### config.mk
export PLATFORM = asap7
export DESIGN_NAME = blackjack_controller_flat
export DESIGN_NICKNAME = d
export VERILOG_FILES = /design/src/rtl/blackjack_controller_pkg.sv /design/src/rtl/blackjack_controller_if.sv /design/src/rtl/blackjack_controller_hand_accumulator.sv /design/src/rtl/blackjack_controller.sv /design/src/flat_wrapper.sv
export SDC_FILE = /design/constraint.sdc
export NUM_CORES = 1
export LEC_CHECK = 0
export ABC_AREA = 1
export BUFFER_PORTS_ARGS = -buffer_cell BUFx4_ASAP7_75t_R
export CAP_MARGIN = 20
export CORE_MARGIN = 1.2
export CORE_UTILIZATION = 41
export CORNER = WC
export DETAILED_ROUTE_END_ITERATION = 6
export SYNTH_ARGS = -nofsm -noshare
export SYNTH_HDL_FRONTEND = slang
export SYNTH_SLANG_ARGS = --single-unit
### constraint.sdc
# times in ps, capacitances in fF
create_clock -name i_clk -period 1440 [get_ports i_clk]
set_input_delay 72 -clock i_clk [delete_from_list [all_inputs] [get_ports i_clk]]
set_output_delay 72 -clock i_clk [all_outputs]
set_load 2 [all_outputs]
### src/rtl/blackjack_controller_pkg.sv
// Shared types and constants for the blackjack round sequencer:
// command and state encodings, result codes and card legality.
package blackjack_controller_pkg;

    typedef enum logic [1:0] {
        CMD_NONE  = 2'd0,
        CMD_HIT   = 2'd1,
        CMD_STAND = 2'd2
    } game_command_t;

    typedef enum logic [3:0] {
        S_IDLE,
        S_DEAL_P1,
        S_DEAL_D1,
        S_DEAL_P2,
        S_DEAL_D2,
        S_PLAYER_TURN,
        S_PLAYER_HIT,
        S_DEALER_TURN,
        S_DEALER_HIT,
        S_RESULT
    } state_t;

    localparam logic [1:0] RESULT_NONE   = 2'd0;
    localparam logic [1:0] RESULT_PLAYER = 2'd1;
    localparam logic [1:0] RESULT_DEALER = 2'd2;
    localparam logic [1:0] RESULT_PUSH   = 2'd3;

    localparam logic [4:0] BUST_LIMIT = 5'd21;
    localparam logic [4:0] ACE_BONUS  = 5'd10;

    // Ranks 1..13 are real cards; 0, 14 and 15 come from a faulty source.
    function automatic logic card_legal(input logic [3:0] value);
        return (value != 4'd0) && (value <= 4'd13);
    endfunction

endpackage

### src/rtl/blackjack_controller_if.sv
// Command, card-source and display signals of the blackjack controller.
// The slave modport is the controller; master is the surrounding system.
interface blackjack_controller_if;

    logic                                  i_start;
    logic                                  i_ready;
    blackjack_controller_pkg::game_command_t i_command;
    logic                                  o_turnIndicator;
    logic                                  o_card_req;
    logic                                  i_card_valid;
    logic [3:0]                            i_card_value;
    logic [4:0]                            o_player_total;
    logic [4:0]                            o_dealer_total;
    logic [1:0]                            o_result;
    logic                                  o_game_over;
    logic                                  o_error;

    modport master (
        output i_start, i_ready, i_command, i_card_valid, i_card_value,
        input  o_turnIndicator, o_card_req, o_player_total, o_dealer_total,
               o_result, o_game_over, o_error
    );

    modport slave (
        input  i_start, i_ready, i_command, i_card_valid, i_card_value,
        output o_turnIndicator, o_card_req, o_player_total, o_dealer_total,
               o_result, o_game_over, o_error
    );

endinterface

### src/rtl/blackjack_controller_hand_accumulator.sv
// One blackjack hand: hard sum with aces as 1 plus an ace flag.
// bust looks ahead through a card being added this cycle, so callers can branch on the same edge.
module hand_accumulator
    import blackjack_controller_pkg::*;
(
    input  logic       clk,
    input  logic       rst_n,
    input  logic       clear,
    input  logic       add,
    input  logic [3:0] card_value,
    output logic [4:0] hard,
    output logic       ace,
    output logic [4:0] effective,
    output logic       bust
);

    logic [4:0] hard_reg;
    logic       ace_reg;
    logic [4:0] points;
    logic [4:0] hard_next;

    always_comb begin
        points = 5'd0;
        if (card_value >= 4'd11 && card_value <= 4'd13) begin
            points = 5'd10;
        end else if (card_value != 4'd0 && card_value <= 4'd10) begin
            points = {1'b0, card_value};
        end
    end

    assign hard_next = hard_reg + (add ? points : 5'd0);

    always_ff @(posedge clk or negedge rst_n) begin
        if (!rst_n) begin
            hard_reg <= 5'd0;
            ace_reg  <= 1'b0;
        end else if (clear) begin
            hard_reg <= 5'd0;
            ace_reg  <= 1'b0;
        end else if (add) begin
            hard_reg <= hard_next;
            if (card_value == 4'd1) begin
                ace_reg <= 1'b1;
            end
        end
    end

    assign hard      = hard_reg;
    assign ace       = ace_reg;
    assign effective = (ace_reg && hard_reg <= (BUST_LIMIT - ACE_BONUS)) ? hard_reg + ACE_BONUS
                                                                         : hard_reg;
    assign bust      = hard_next > BUST_LIMIT;

endmodule

### src/rtl/blackjack_controller.sv
// Single-round blackjack sequencer: opening deal, player HIT/STAND turn,
// dealer draw-out and result posting.
module blackjack_controller
    import blackjack_controller_pkg::*;
#(
    parameter int DEALER_STAND      = 17,
    parameter bit DEALER_HIT_SOFT17 = 1'b0
) (
    input  logic                  i_clk,
    input  logic                  i_reset_n,
    blackjack_controller_if.slave bus
);

    state_t     state_reg, state_next;
    logic [1:0] result_reg, result_next;
    logic       lock_reg;
    logic       error_reg;

    logic       card_req, card_ok, take_card, start_round, act;
    logic       player_add, dealer_add, player_21, dealer_draw;
    logic [4:0] p_hard, p_eff, d_hard, d_eff;
    logic       p_ace, p_bust, d_ace, d_bust;

    assign card_req    = state_reg inside {S_DEAL_P1, S_DEAL_D1, S_DEAL_P2, S_DEAL_D2,
                                           S_PLAYER_HIT, S_DEALER_HIT};
    assign card_ok     = card_legal(bus.i_card_value);
    assign take_card   = card_req && bus.i_card_valid && card_ok;
    assign start_round = bus.i_start && (state_reg == S_IDLE || state_reg == S_RESULT);
    assign player_add  = take_card && (state_reg inside {S_DEAL_P1, S_DEAL_P2, S_PLAYER_HIT});
    assign dealer_add  = take_card && (state_reg inside {S_DEAL_D1, S_DEAL_D2, S_DEALER_HIT});

    assign player_21   = (p_hard == BUST_LIMIT) || (p_ace && p_hard == (BUST_LIMIT - ACE_BONUS));
    assign dealer_draw = (int'(d_eff) < DEALER_STAND) ||
                         (DEALER_HIT_SOFT17 && d_ace && d_hard == 5'd7);
    // A natural or drawn-to 21 ends the player's turn, so it never counts as a press.
    assign act         = (state_reg == S_PLAYER_TURN) && bus.i_ready && !lock_reg && !player_21 &&
                         (bus.i_command == CMD_HIT || bus.i_command == CMD_STAND);

    hand_accumulator u_player (
        .clk       (i_clk),
        .rst_n     (i_reset_n),
        .clear     (start_round),
        .add       (player_add),
        .card_value(bus.i_card_value),
        .hard      (p_hard),
        .ace       (p_ace),
        .effective (p_eff),
        .bust      (p_bust)
    );

    hand_accumulator u_dealer (
        .clk       (i_clk),
        .rst_n     (i_reset_n),
        .clear     (start_round),
        .add       (dealer_add),
        .card_value(bus.i_card_value),
        .hard      (d_hard),
        .ace       (d_ace),
        .effective (d_eff),
        .bust      (d_bust)
    );

    always_comb begin
        state_next  = state_reg;
        result_next = result_reg;
        case (state_reg)
            S_IDLE, S_RESULT: if (bus.i_start) state_next = S_DEAL_P1;
            S_DEAL_P1:        if (take_card) state_next = S_DEAL_D1;
            S_DEAL_D1:        if (take_card) state_next = S_DEAL_P2;
            S_DEAL_P2:        if (take_card) state_next = S_DEAL_D2;
            S_DEAL_D2:        if (take_card) state_next = S_PLAYER_TURN;
            S_PLAYER_TURN: begin
                if (player_21) begin
                    state_next = S_DEALER_TURN;
                end else if (act) begin
                    state_next = (bus.i_command == CMD_HIT) ? S_PLAYER_HIT : S_DEALER_TURN;
                end
            end
            S_PLAYER_HIT: begin
                if (take_card) begin
                    if (p_bust) begin
                        state_next  = S_RESULT;
                        result_next = RESULT_DEALER;
                    end else begin
                        state_next  = S_PLAYER_TURN;
                    end
                end
            end
            S_DEALER_TURN: begin
                if (dealer_draw) begin
                    state_next = S_DEALER_HIT;
                end else begin
                    state_next = S_RESULT;
                    if (d_bust || p_eff > d_eff) result_next = RESULT_PLAYER;
                    else if (p_eff < d_eff)      result_next = RESULT_DEALER;
                    else                         result_next = RESULT_PUSH;
                end
            end
            S_DEALER_HIT:     if (take_card) state_next = S_DEALER_TURN;
            default:          state_next = S_IDLE;
        endcase
    end

    always_ff @(posedge i_clk or negedge i_reset_n) begin
        if (!i_reset_n) begin
            state_reg  <= S_IDLE;
            result_reg <= RESULT_NONE;
            lock_reg   <= 1'b0;
            error_reg  <= 1'b0;
        end else begin
            state_reg <= state_next;
            error_reg <= card_req && bus.i_card_valid && !card_ok;
            if (start_round) begin
                result_reg <= RESULT_NONE;
                lock_reg   <= 1'b0;
            end else begin
                result_reg <= result_next;
                if (act) begin
                    lock_reg <= 1'b1;
                end else if (bus.i_command == CMD_NONE) begin
                    lock_reg <= 1'b0;
                end
            end
        end
    end

    assign bus.o_turnIndicator = (state_reg == S_PLAYER_TURN);
    assign bus.o_card_req      = card_req;
    assign bus.o_player_total  = p_eff;
    assign bus.o_dealer_total  = d_eff;
    assign bus.o_result        = result_reg;
    assign bus.o_game_over     = (state_reg == S_RESULT);
    assign bus.o_error         = error_reg;

endmodule

### src/flat_wrapper.sv
// flat-port wrapper written by rule: the top's interface ports become plain ports
module blackjack_controller_flat import blackjack_controller_pkg::*;
#(
    parameter int DEALER_STAND      = 17,
    parameter bit DEALER_HIT_SOFT17 = 1'b0
)
  (i_clk, i_reset_n, bus_i_start, bus_i_ready, bus_i_command, bus_i_card_valid, bus_i_card_value, bus_o_turnIndicator, bus_o_card_req, bus_o_player_total, bus_o_dealer_total, bus_o_result, bus_o_game_over, bus_o_error);
  blackjack_controller_if bus_i ();
  input  logic i_clk;
  input  logic i_reset_n;
  input wire logic [$bits(bus_i.i_start)-1:0] bus_i_start;
  input wire logic [$bits(bus_i.i_ready)-1:0] bus_i_ready;
  input wire logic [$bits(bus_i.i_command)-1:0] bus_i_command;
  input wire logic [$bits(bus_i.i_card_valid)-1:0] bus_i_card_valid;
  input wire logic [$bits(bus_i.i_card_value)-1:0] bus_i_card_value;
  output wire logic [$bits(bus_i.o_turnIndicator)-1:0] bus_o_turnIndicator;
  output wire logic [$bits(bus_i.o_card_req)-1:0] bus_o_card_req;
  output wire logic [$bits(bus_i.o_player_total)-1:0] bus_o_player_total;
  output wire logic [$bits(bus_i.o_dealer_total)-1:0] bus_o_dealer_total;
  output wire logic [$bits(bus_i.o_result)-1:0] bus_o_result;
  output wire logic [$bits(bus_i.o_game_over)-1:0] bus_o_game_over;
  output wire logic [$bits(bus_i.o_error)-1:0] bus_o_error;
  assign bus_i.i_start = bus_i_start;
  assign bus_i.i_ready = bus_i_ready;
  assign bus_i.i_command = bus_i_command;
  assign bus_i.i_card_valid = bus_i_card_valid;
  assign bus_i.i_card_value = bus_i_card_value;
  assign bus_o_turnIndicator = bus_i.o_turnIndicator;
  assign bus_o_card_req = bus_i.o_card_req;
  assign bus_o_player_total = bus_i.o_player_total;
  assign bus_o_dealer_total = bus_i.o_dealer_total;
  assign bus_o_result = bus_i.o_result;
  assign bus_o_game_over = bus_i.o_game_over;
  assign bus_o_error = bus_i.o_error;
  blackjack_controller #(.DEALER_STAND(DEALER_STAND), .DEALER_HIT_SOFT17(DEALER_HIT_SOFT17)) u_core (.i_clk(i_clk), .i_reset_n(i_reset_n), .bus(bus_i));
endmodule
==> impl_metrics.tcl, run 1 <==
set metrics [dict create \
    h-tree-depth 1 \
    clockRootBuffer "BUFx2" \
    cp.arrival_ps 889 \
    crit_path_end_kind "register" \
    grt.overflow.total 0 \
    clock_latency_ps 69 \
    critPathRequiredTime_ps 1485 \
    final-max-slew-violation-count 0 \
    die-height_um 11.34 \
    final_core_utilization_pct 49.49 \
    hold_viol 0 \
    via_count 2339 \
    ys_seq_area_share_pct 23.13 \
    fp.dieW_um 11.34 \
    reg2regPathDepth 17 \
    dp_hpwl_um 546.7 \
    clock-sinks 20 \
    setup_ws_ps 596.0 \
    diodes 0 \
    fin_crit_ps 844.0 \
    synth_compound_area_share_pct 23.93 \
    reg2reg_slack_ps 596 \
    grt_pass1_vias 2203 \
    synth-simple-area-share_pct 35.10 \
    postCtsSetupRepairBufs 0 \
    wl_per_cell_um 1.630 \
    io_pins 27 \
    cts_resized 0 \
    power_density_mw_per_mm2 3464 \
    gp_congestion 0.5557 \
    dr.first_iter.drc_count 18 \
    synth_largest_area_cell "DFFASRHQNx1" \
    synth_area_per_cell_um2 0.1166 \
    synthAdderAreaFrac_pct 1.023 \
    drcViolationCount 0 \
    ctsHoldBuffers 0 \
    fin_tns_setup_ps 0 \
    cts_buffer_depth 2 \
    syn2layout_area_growth_pct 15.52 \
    fillers 447 \
    crit_fanout 6 \
    grtUsageTotal_pct 6.346 \
    regArea_um2 7.582 \
    preCtsSetupSlack_ps 599.6 \
    first_pass_iters 2 \
    synth_xor_area_share_pct 5.872 \
    vdd_drop_max_mv 0.7900 \
    leakagePower_nw 424.7 \
    vias_per_cell 6.060 \
    syn_inst 281 \
    portBuffers 26 \
    rows 32 \
    coreArea_um2 76.52 \
    detail-route-antenna-nets 0 \
    holdWs_ps 2.483 \
    wirelength_um 629 \
    rsz0062_at_grt "false" \
    clk_pin_slew_ps 56 \
    synth_area_um2 32.78 \
    synth-seq-cells 20 \
    drv_cap 0 \
    initial_utilization_pct 42.84 \
    max_slew_margin_pct 53.81 \
    setup_viol 0 \
    synthTopCellsByArea "DFFASRHQNx1 23%, INVx1 8.1%, NAND2x1 6.9%" \
    synth_top_area_share_pct 23.13 \
    worstMarginPinSlew_ps 147.8 \
    cts_made_buffers 3 \
    grt_pass1_wl_mm 1.043 \
    r2r_start "u_core.state_reg[0]$_DFFE_PN0P_" \
    nets 335 \
    grt_max_degree 21 \
    fin_skew_ps 7.526 \
    multiInputGateArea_um2 21.61 \
    ys.flop_type "DFFASRHQNx1" \
    synth_comb_area_leader "simple AND/OR/NAND/NOR gates" \
    max_freq_mhz 1185 \
    critPathKind "reg -> reg" \
    drive_gt1_share_pct 27.95 \
    cts_tree "built" \
    ys_async_sr_fraction_pct 100.0 \
    fp.dieArea_um2 128.6 \
    yosysWarnings 1 \
    cp-start-kind "register" \
    ys_types 36 \
    min_path_type "in -> async" \
    status "finished clean" \
    min_period_over_period_pct 58.61 \
    r2r_end "u_core.bus.o_result[1]$_DFFE_PN0P_" \
]
## cell families (layout without fill, tap and decap cells)
kind of cell | count (synthesis) | after routing
flip-flops | 20 | 20
AND/OR/NAND/NOR | 104 | 104
AO/OA/AOI/OAI | 70 | 70
other | 1 | 20
buffers and inverters | 72 | 94
XOR/XNOR | 12 | 12
adder cells (fa/ha/maj) | 2 | 2
## cell usage after synthesis, drive strengths merged, types with 8 or more instances
master and number:
AND2 13, AND3 11, AO21 14, AOI21 14, BUF 8, DFFASRHQN 20
INV 64, NAND2 32, NAND3 11, NOR2 27, OA21 13, OAI21 17
XOR2 9
## through the flow
step                      cells  power [mW]  cell area [um^2]
after floorplan             300      0.1087             33.61
after global placement      382      0.1247             37.47
after detailed placement    382      0.1247             37.47
after CTS                   386      0.1322             37.86
after global routing        386      0.1381             37.86
final                       386      0.1312             37.86
## layout make-up
class                      count  share of cell area [%]
multi-input combinational    188                   57.07
sequential                    20                   20.02
inverter                      64                   7.624
timing repair buffer          26                   7.008
tap                           64                   4.929
tie                           20                   2.310
clock buffer                   4                   1.040
## routing by layer
layer | global-route usage (%) | vias up | wire [um]
M6 | 0 | 0 | 0
M7 | 0 | - | 0
M2 | 15.52 | 1286 | 271
M5 | 1.687 | 0 | 16
M4 | 0.8621 | 13 | 37
M1 | - | 945 | -
M3 | 12.63 | 95 | 304
## worst max path at each step
stage,from,to,slack [ps],cells after the start
after floorplan,u_core.state_reg[0]$_DFFE_PN0P_,u_core.bus.o_result[1]$_DFFE_PN0P_,656,17
after global placement,u_core.state_reg[0]$_DFFE_PN0P_,u_core.bus.o_result[1]$_DFFE_PN0P_,620,17
after detailed placement,u_core.state_reg[0]$_DFFE_PN0P_,u_core.bus.o_result[1]$_DFFE_PN0P_,600,17
after CTS,u_core.state_reg[0]$_DFFE_PN0P_,u_core.bus.o_result[1]$_DFFE_PN0P_,594,17
after global routing,u_core.state_reg[0]$_DFFE_PN0P_,u_core.bus.o_result[1]$_DFFE_PN0P_,551,17
final,u_core.state_reg[0]$_DFFE_PN0P_,u_core.bus.o_result[1]$_DFFE_PN0P_,596,17
## cell usage in the layout (no fill, tap or decap), types with 2 or more instances in the layout
cell         Yosys  final
XOR2x2           9      9
AO21x1          14     14
AND4x1           2      2
BUFx2            7      3
OR3x1            3      3
NOR2x2           4      4
AOI22x1          2      2
OAI22x1          3      3
NOR2x1          23     23
NAND2x1         26     26
AND3x1          11     11
AOI21x1         14     14
BUFx4            0     26
OA22x2           2      2
NAND3x1          8      8
OAI21x1         17     17
NOR3x2           2      2
XNOR2x2          3      3
OR4x1            2      2
NAND2x2          6      6
NAND3x2          3      3
OA21x2          13     13
INVx2            2      2
AO32x1           2      2
DFFASRHQNx1     20     20
TIEHIx1          1     20
AND2x2          12     12
INVx1           61     61
## critical path, stage by stage (launching register included)
cell and delay, ps:
DFFASRHQNx1 143, INVx5 30, NOR2x2 26, NAND2x2 35, OAI21x1 30, OAI21x1 63, NOR2x2 51, NAND3x1 48
NOR2x1 44, FAx1 70, INVx1 33, NAND3x1 49, AOI21x1 30, XOR2x2 63, NOR3x1 27, AOI21x1 30
NAND2x1 26, NAND2x2 21
## power breakdown
group / leakage [nW] / internal (mW) / switching [mW]
combinational: 378 / 0.0429 / 0.0555
sequential: 40.3 / 0.0183 / 0.00656
clock: 6.13 / 0.00350 / 0.00394
total: 425 / 0.0647 / 0.0660
Power figures use the tool's default switching activity.
==> inputs of run 2 (changes only) <==
Settings changed: ABC_AREA 1 to 0.
Clock period 1440 ps to 700 ps, I/O delays scaled along.
==> run 2 against run 1 <==
  * Cell area grew 4.9%
  * Via count grew 17%
  * Core utilization shrank 0.64 points
  * Global-route usage grew 0.39 points
  * First-iteration DRC count grew to 4.4 times the previous value
  * Combinational power grew 100%
  * Total power grew 110%
  * Setup slack lost 550 ps
  * Clock-buffer cell count is the same
  * Cell count grew 3.1%
  * Wire length grew 19%
  * Sequential share of layout area shrank 0.93 points
==> impl_metrics.tcl, run 2 <==
set metrics [dict create \
    grtUsageTotal_pct 6.740 \
    power_frac_clock_pct 5.9 \
    min_path_type "in -> reg" \
    synth_most_common_cell "INVx1" \
    drv_cap 0 \
    worstMarginPinSlew_ps 183.0 \
    hp-start "bus_i_card_value[2]" \
    netSwitchingFraction_pct 45.39 \
    gp_congestion 0.5630 \
    max_slew_margin_pct 42.82 \
    vdd_drop_max_mv 2.048 \
    clock_latency_ps 73 \
    fin_crit_ps 658.0 \
    io_pins 27 \
    grt_pass1_wl_mm 1.175 \
    ys_async_sr_fraction_pct 100.0 \
    nets 345 \
    r2r_start "u_core.state_reg[0]$_DFFE_PN0P_" \
    layout_common_cells "33 x INVx1, 29 x NAND2x1, 26 x BUFx4" \
    cts_resized 0 \
    syn_inst 285 \
    design_area_um2 39.72 \
    max_freq_mhz 1520 \
    status "finished clean" \
    setup_ws_ps 42.01 \
    grt_max_degree 21 \
    power_density_mw_per_mm2 6939 \
    ys_types 40 \
    grt.overflow.total 0 \
    dp_hpwl_um 584.3 \
    diodes 0 \
    dr.first_iter.drc_count 80 \
    wl_m2_um 317 \
    synth_area_um2 34.53 \
    hold_viol 0 \
    hold_end "u_core.u_dealer.ace$_DFFE_PN0P_" \
    p_switching_mw 0.1251 \
    syn2layout_area_growth_pct 15.04 \
    rsz0062_at_grt "false" \
    whs_path_depth 3 \
    dr_wl_m4_um 57 \
    cp_top_family "compound AO/OA/AOI/OAI gates" \
    h-tree-depth 1 \
    critPathSlowestCell "DFFASRHQNx1" \
    postCtsSetupRepairBufs 0 \
    fin_cells 398 \
    coreArea_um2 81.31 \
    r2r_end "u_core.bus.o_result[1]$_DFFE_PN0P_" \
    ys_seq_area_share_pct 21.96 \
    fin_skew_ps 7.417 \
    cts_buffer_depth 2 \
    intPower_mw 0.1501 \
    highest-signal-layer "M5" \
    initial_utilization_pct 42.46 \
    path_cells "INVx1, OR3x1, NAND2x1, AND3x1, AND2x2, FAx1, OA22x2, OA22x2, OA21x2, XNOR2x2, AO21x2, OA211x2, AO21x2" \
    fp.dieArea_um2 134.0 \
    drive_gt1_share_pct 39.76 \
    leakagePower_nw 441.3 \
    fin_tns_setup_ps 0 \
    mostFrequentLayoutCell "INVx1" \
    clockRootBuffer "BUFx2" \
    first_pass_iters 4 \
    clock-sinks 20 \
    power_mw 0.2756 \
    critPathKind "reg -> reg" \
    cts_made_buffers 3 \
    setup_viol 0 \
    yosysWarnings 1 \
    holdWs_ps 7.080 \
    preCtsSetupSlack_ps 30.69 \
    placed_cell_area_um2 38.96 \
    synth-seq-cells 20 \
    cpPeakStageDelay_ps 98 \
    reg2reg_slack_ps 42 \
    fp.dieW_um 11.58 \
    drcViolationCount 0 \
    wirelength_um 751 \
    cts_tree "built" \
    critPathRequiredTime_ps 775 \
    die-height_um 11.58 \
    portBuffers 26 \
    ctsHoldBuffers 3 \
    reg2regPathDepth 13 \
    cp_num_buf_inv 1 \
    vias_per_cell 6.889 \
    synthTopCellsByArea "DFFASRHQNx1 22%, NAND2x1 7.3%, AO21x1 5.8%" \
    crit_fanout 5 \
    detail-route-antenna-nets 0 \
    pwr-share-comb_pct 73.3 \
    wl_per_cell_um 1.887 \
    synth_area_per_cell_um2 0.1211 \
    final-max-slew-violation-count 0 \
    wl_m3_um 363 \
    rows 33 \
    via_count 2742 \
    ys.flop_type "DFFASRHQNx1" \
    synth_top_area_share_pct 21.96 \
    sequentialPowerShare_pct 20.8 \
    synthTopCellsByCount "33 x INVx1, 29 x NAND2x1, 23 x AO21x1, 20 x DFFASRHQNx1" \
    clk_pin_slew_ps 62 \
    final_core_utilization_pct 48.84 \
    min_period_over_period_pct 94.00 \
    crit_path_end_kind "register" \
    placed_cells 389 \
    synth_largest_area_cell "DFFASRHQNx1" \
    grt_pass1_vias 2357 \
    cp-start-kind "register" \
    cp.arrival_ps 733 \
]
run 2: cell types whose count changed after synthesis, moves of 9 or more:
cell / delta
XNOR2x2: +9
AO21x1: +9
INVx1: -28
NOR2x1: -18
OA211x2: +11
OR3x1: +13
run 2: layer usage:
metal  vias up  track usage, %
M6           0               0
M1        1061               -
M3         124           12.93
M7           -               0
M2        1540           16.97
M4          17           1.479
M5           0           1.374
run 2: final cells by class:
class / count / area (um^2)
repair buffers: 43 / 3.893
flip-flops and latches: 20 / 7.582
tie cells: 20 / 0.8748
clock buffers: 4 / 0.3937
multi-input cells: 212 / 23.61
fillers: 460 / 41.60
well taps: 66 / 1.925
inverters: 33 / 1.443
run 2: worst max-delay path by stage:
stage                                          startpoint                            endpoint  slack (ps)  cells after the start
final                     u_core.state_reg[0]$_DFFE_PN0P_  u_core.bus.o_result[1]$_DFFE_PN0P_          42                     13
after global routing      u_core.state_reg[0]$_DFFE_PN0P_  u_core.bus.o_result[0]$_DFFE_PN0P_          29                     13
after CTS                 u_core.state_reg[0]$_DFFE_PN0P_  u_core.bus.o_result[0]$_DFFE_PN0P_          45                     13
after detailed placement              bus_i_card_value[1]  u_core.bus.o_result[0]$_DFFE_PN0P_          31                     13
after global placement                bus_i_card_value[1]  u_core.bus.o_result[0]$_DFFE_PN0P_          36                     13
after floorplan           u_core.state_reg[0]$_DFFE_PN0P_  u_core.bus.o_result[0]$_DFFE_PN0P_           1                     14
run 2: power groups by stage:
stage / clock network (mW) / registers (mW) / logic [mW]
after floorplan: 0 / 0.0502 / 0.178
after detailed placement: 0 / 0.0578 / 0.201
after global routing: 0.0175 / 0.0586 / 0.212
final: 0.0163 / 0.0573 / 0.202
after global placement: 0 / 0.0578 / 0.201
after CTS: 0.0167 / 0.0571 / 0.202
run 2: worst min-delay path, cell delays in order:
cell and delay, ps:
BUFx4 32, OR5x1 32, AOI21x1 14
run 2: cells by family after synthesis:
kind of cell,share of synthesized area [%]
simple gates,30.03
compound gates,28.63
buf+inv,9.544
flops,21.96
xor+xnor,7.981
fa+ha+maj,1.731
other cells,0.1267
==> inputs of run 3 (changes only) <==
Settings changed: RECOVER_POWER set to 100.
==> run 3 against run 2 <==
  * Cell area is 0.15% lower
  * Clock power hardly changed
  * Sequential cell count stayed put
  * Register-to-register slack hardly changed
  * Critical path depth stayed put
  * Via count is 0.11% higher
  * Die area stayed put
  * Global-route usage stayed put
  * Critical path type unchanged
  * Cell count stayed put
  * Critical endpoint unchanged
  * Hold slack hardly changed
==> impl_metrics.tcl, run 3 (synthesized netlist as in run 2, its figures left out) <==
set metrics [dict create \
    rows 33 \
    grtUsageTotal_pct 6.740 \
    leakagePower_nw 440.7 \
    drv_cap 0 \
    r2r_end "u_core.bus.o_result[1]$_DFFE_PN0P_" \
    cts_resized 0 \
    final-max-slew-violation-count 0 \
    setup_ws_ps 42.03 \
    final_core_utilization_pct 48.77 \
    worst-path-stages 13 \
    fin_tns_setup_ps 0 \
    detail-route-antenna-nets 0 \
    fp.dieW_um 11.58 \
    fin_crit_ps 658.0 \
    min_period_over_period_pct 94.00 \
    critPathKind "reg -> reg" \
    max_slew_margin_pct 43.42 \
    mostFrequentLayoutCell "INVx1" \
    clk_pin_slew_ps 62 \
    fin_skew_ps 7.420 \
    cts_made_buffers 3 \
    crit_fanout 5 \
    grt_pass1_vias 2357 \
    diodes 0 \
    rsz0062_at_grt "false" \
    drive_gt1_share_pct 39.46 \
    dr.first_iter.drc_count 86 \
    cp.arrival_ps 733 \
    status "finished clean" \
    ctsHoldBuffers 3 \
    placed_cell_area_um2 38.96 \
    vias_per_cell 6.897 \
    regArea_um2 7.582 \
    reg2regPathDepth 13 \
    coreArea_um2 81.31 \
    fillers 461 \
    postCtsSetupRepairBufs 0 \
    cp_num_buf_inv 1 \
    layout_common_cells "33 x INVx1, 30 x NAND2x1, 26 x BUFx4" \
    multiInputGateArea_um2 23.55 \
    preCtsSetupSlack_ps 30.69 \
    grt.overflow.total 0 \
    drcViolationCount 0 \
    power_density_mw_per_mm2 6935 \
    worstMarginPinSlew_ps 181.1 \
    power_mw 0.2750 \
    path_cells "INVx1, OR3x1, NAND2x1, AND3x1, AND2x2, FAx1, OA22x2, OA22x2, OA21x2, XNOR2x2, AO21x2, OA211x2, AO21x2" \
    hold_end "u_core.u_dealer.ace$_DFFE_PN0P_" \
    clock_latency_ps 73 \
    dp_hpwl_um 584.3 \
    setup_viol 0 \
    grt_max_degree 21 \
    grt_pass1_wl_mm 1.175 \
    io_pins 27 \
    portBuffers 26 \
    cts_buffer_depth 2 \
    cpPeakStageDelay_ps 98 \
    hold_viol 0 \
    wirelength_um 751 \
    via_count 2745 \
    reg2reg_slack_ps 42 \
    clockRootBuffer "BUFx2" \
    design_area_um2 39.66 \
    nets 345 \
    cp_top_family "compound AO/OA/AOI/OAI gates" \
    critPathRequiredTime_ps 775 \
    cp-start-kind "register" \
    first_pass_iters 4 \
    critPathSlowestCell "DFFASRHQNx1" \
    crit_path_end_kind "register" \
    hp-start "bus_i_card_value[2]" \
    die-height_um 11.58 \
    h-tree-depth 1 \
    initial_utilization_pct 42.46 \
    syn2layout_area_growth_pct 14.87 \
    wl_per_cell_um 1.887 \
    fp.dieArea_um2 134.0 \
    max_freq_mhz 1520 \
    whs_path_depth 3 \
    vdd_drop_max_mv 2.046 \
    cts_tree "built" \
    r2r_start "u_core.state_reg[0]$_DFFE_PN0P_" \
    clock-sinks 20 \
    min_path_type "in -> reg" \
    gp_congestion 0.5630 \
]
run 3: worst max path at each step:
stage | from | endpoint | slack [ps]
floorplan | u_core.state_reg[0]$_DFFE_PN0P_ | u_core.bus.o_result[0]$_DFFE_PN0P_ | 1
global placement | bus_i_card_value[1] | u_core.bus.o_result[0]$_DFFE_PN0P_ | 36
detailed placement | bus_i_card_value[1] | u_core.bus.o_result[0]$_DFFE_PN0P_ | 31
CTS | u_core.state_reg[0]$_DFFE_PN0P_ | u_core.bus.o_result[0]$_DFFE_PN0P_ | 45
global route | u_core.state_reg[2]$_DFFE_PN0P_ | u_core.bus.o_result[1]$_DFFE_PN0P_ | 29
finish | u_core.state_reg[0]$_DFFE_PN0P_ | u_core.bus.o_result[1]$_DFFE_PN0P_ | 42
run 3: final cells by class:
class	instances	area share, %
tap	66	4.853
multi-input combinational	212	59.38
tie	20	2.206
inverter	33	3.640
sequential	20	19.12
timing repair buffer	43	9.816
clock buffer	4	0.9926
run 3: metrics by stage:
stage / hold slack [ps] / instances
2_1_floorplan: 6.752 / 304
3_3_place_gp: 56.19 / 389
3_5_place_dp: 56.74 / 389
4_1_cts: 0.6681 / 396
5_1_grt: 5.196 / 398
6_report: 7.075 / 398
run 3: tightest hold or removal path, stage by stage:
cell     delay (ps)
BUFx4            32
OR5x1            32
AOI21x1          14
run 3: metal layers:
| layer | wire, um | part of all wire, % | GRT usage [%] | vias up |
|---|---|---|---|---|
| M1 | - | - | - | 1061 |
| M2 | 316 | 42 | 16.97 | 1544 |
| M3 | 363 | 48 | 12.93 | 123 |
| M6 | 0 | 0 | 0 | 0 |
| M5 | 13 | 1.7 | 1.374 | 0 |
| M7 | 0 | 0 | 0 | - |
| M4 | 57 | 7.6 | 1.479 | 17 |
run 3: report_power, final:
part | internal, mW | total (mW) | switching [mW] | leakage [nW]
clock network | 0.00723 | 0.0163 | 0.00910 | 6.13
registers | 0.0398 | 0.0572 | 0.0174 | 41.6
logic | 0.103 | 0.201 | 0.0981 | 393
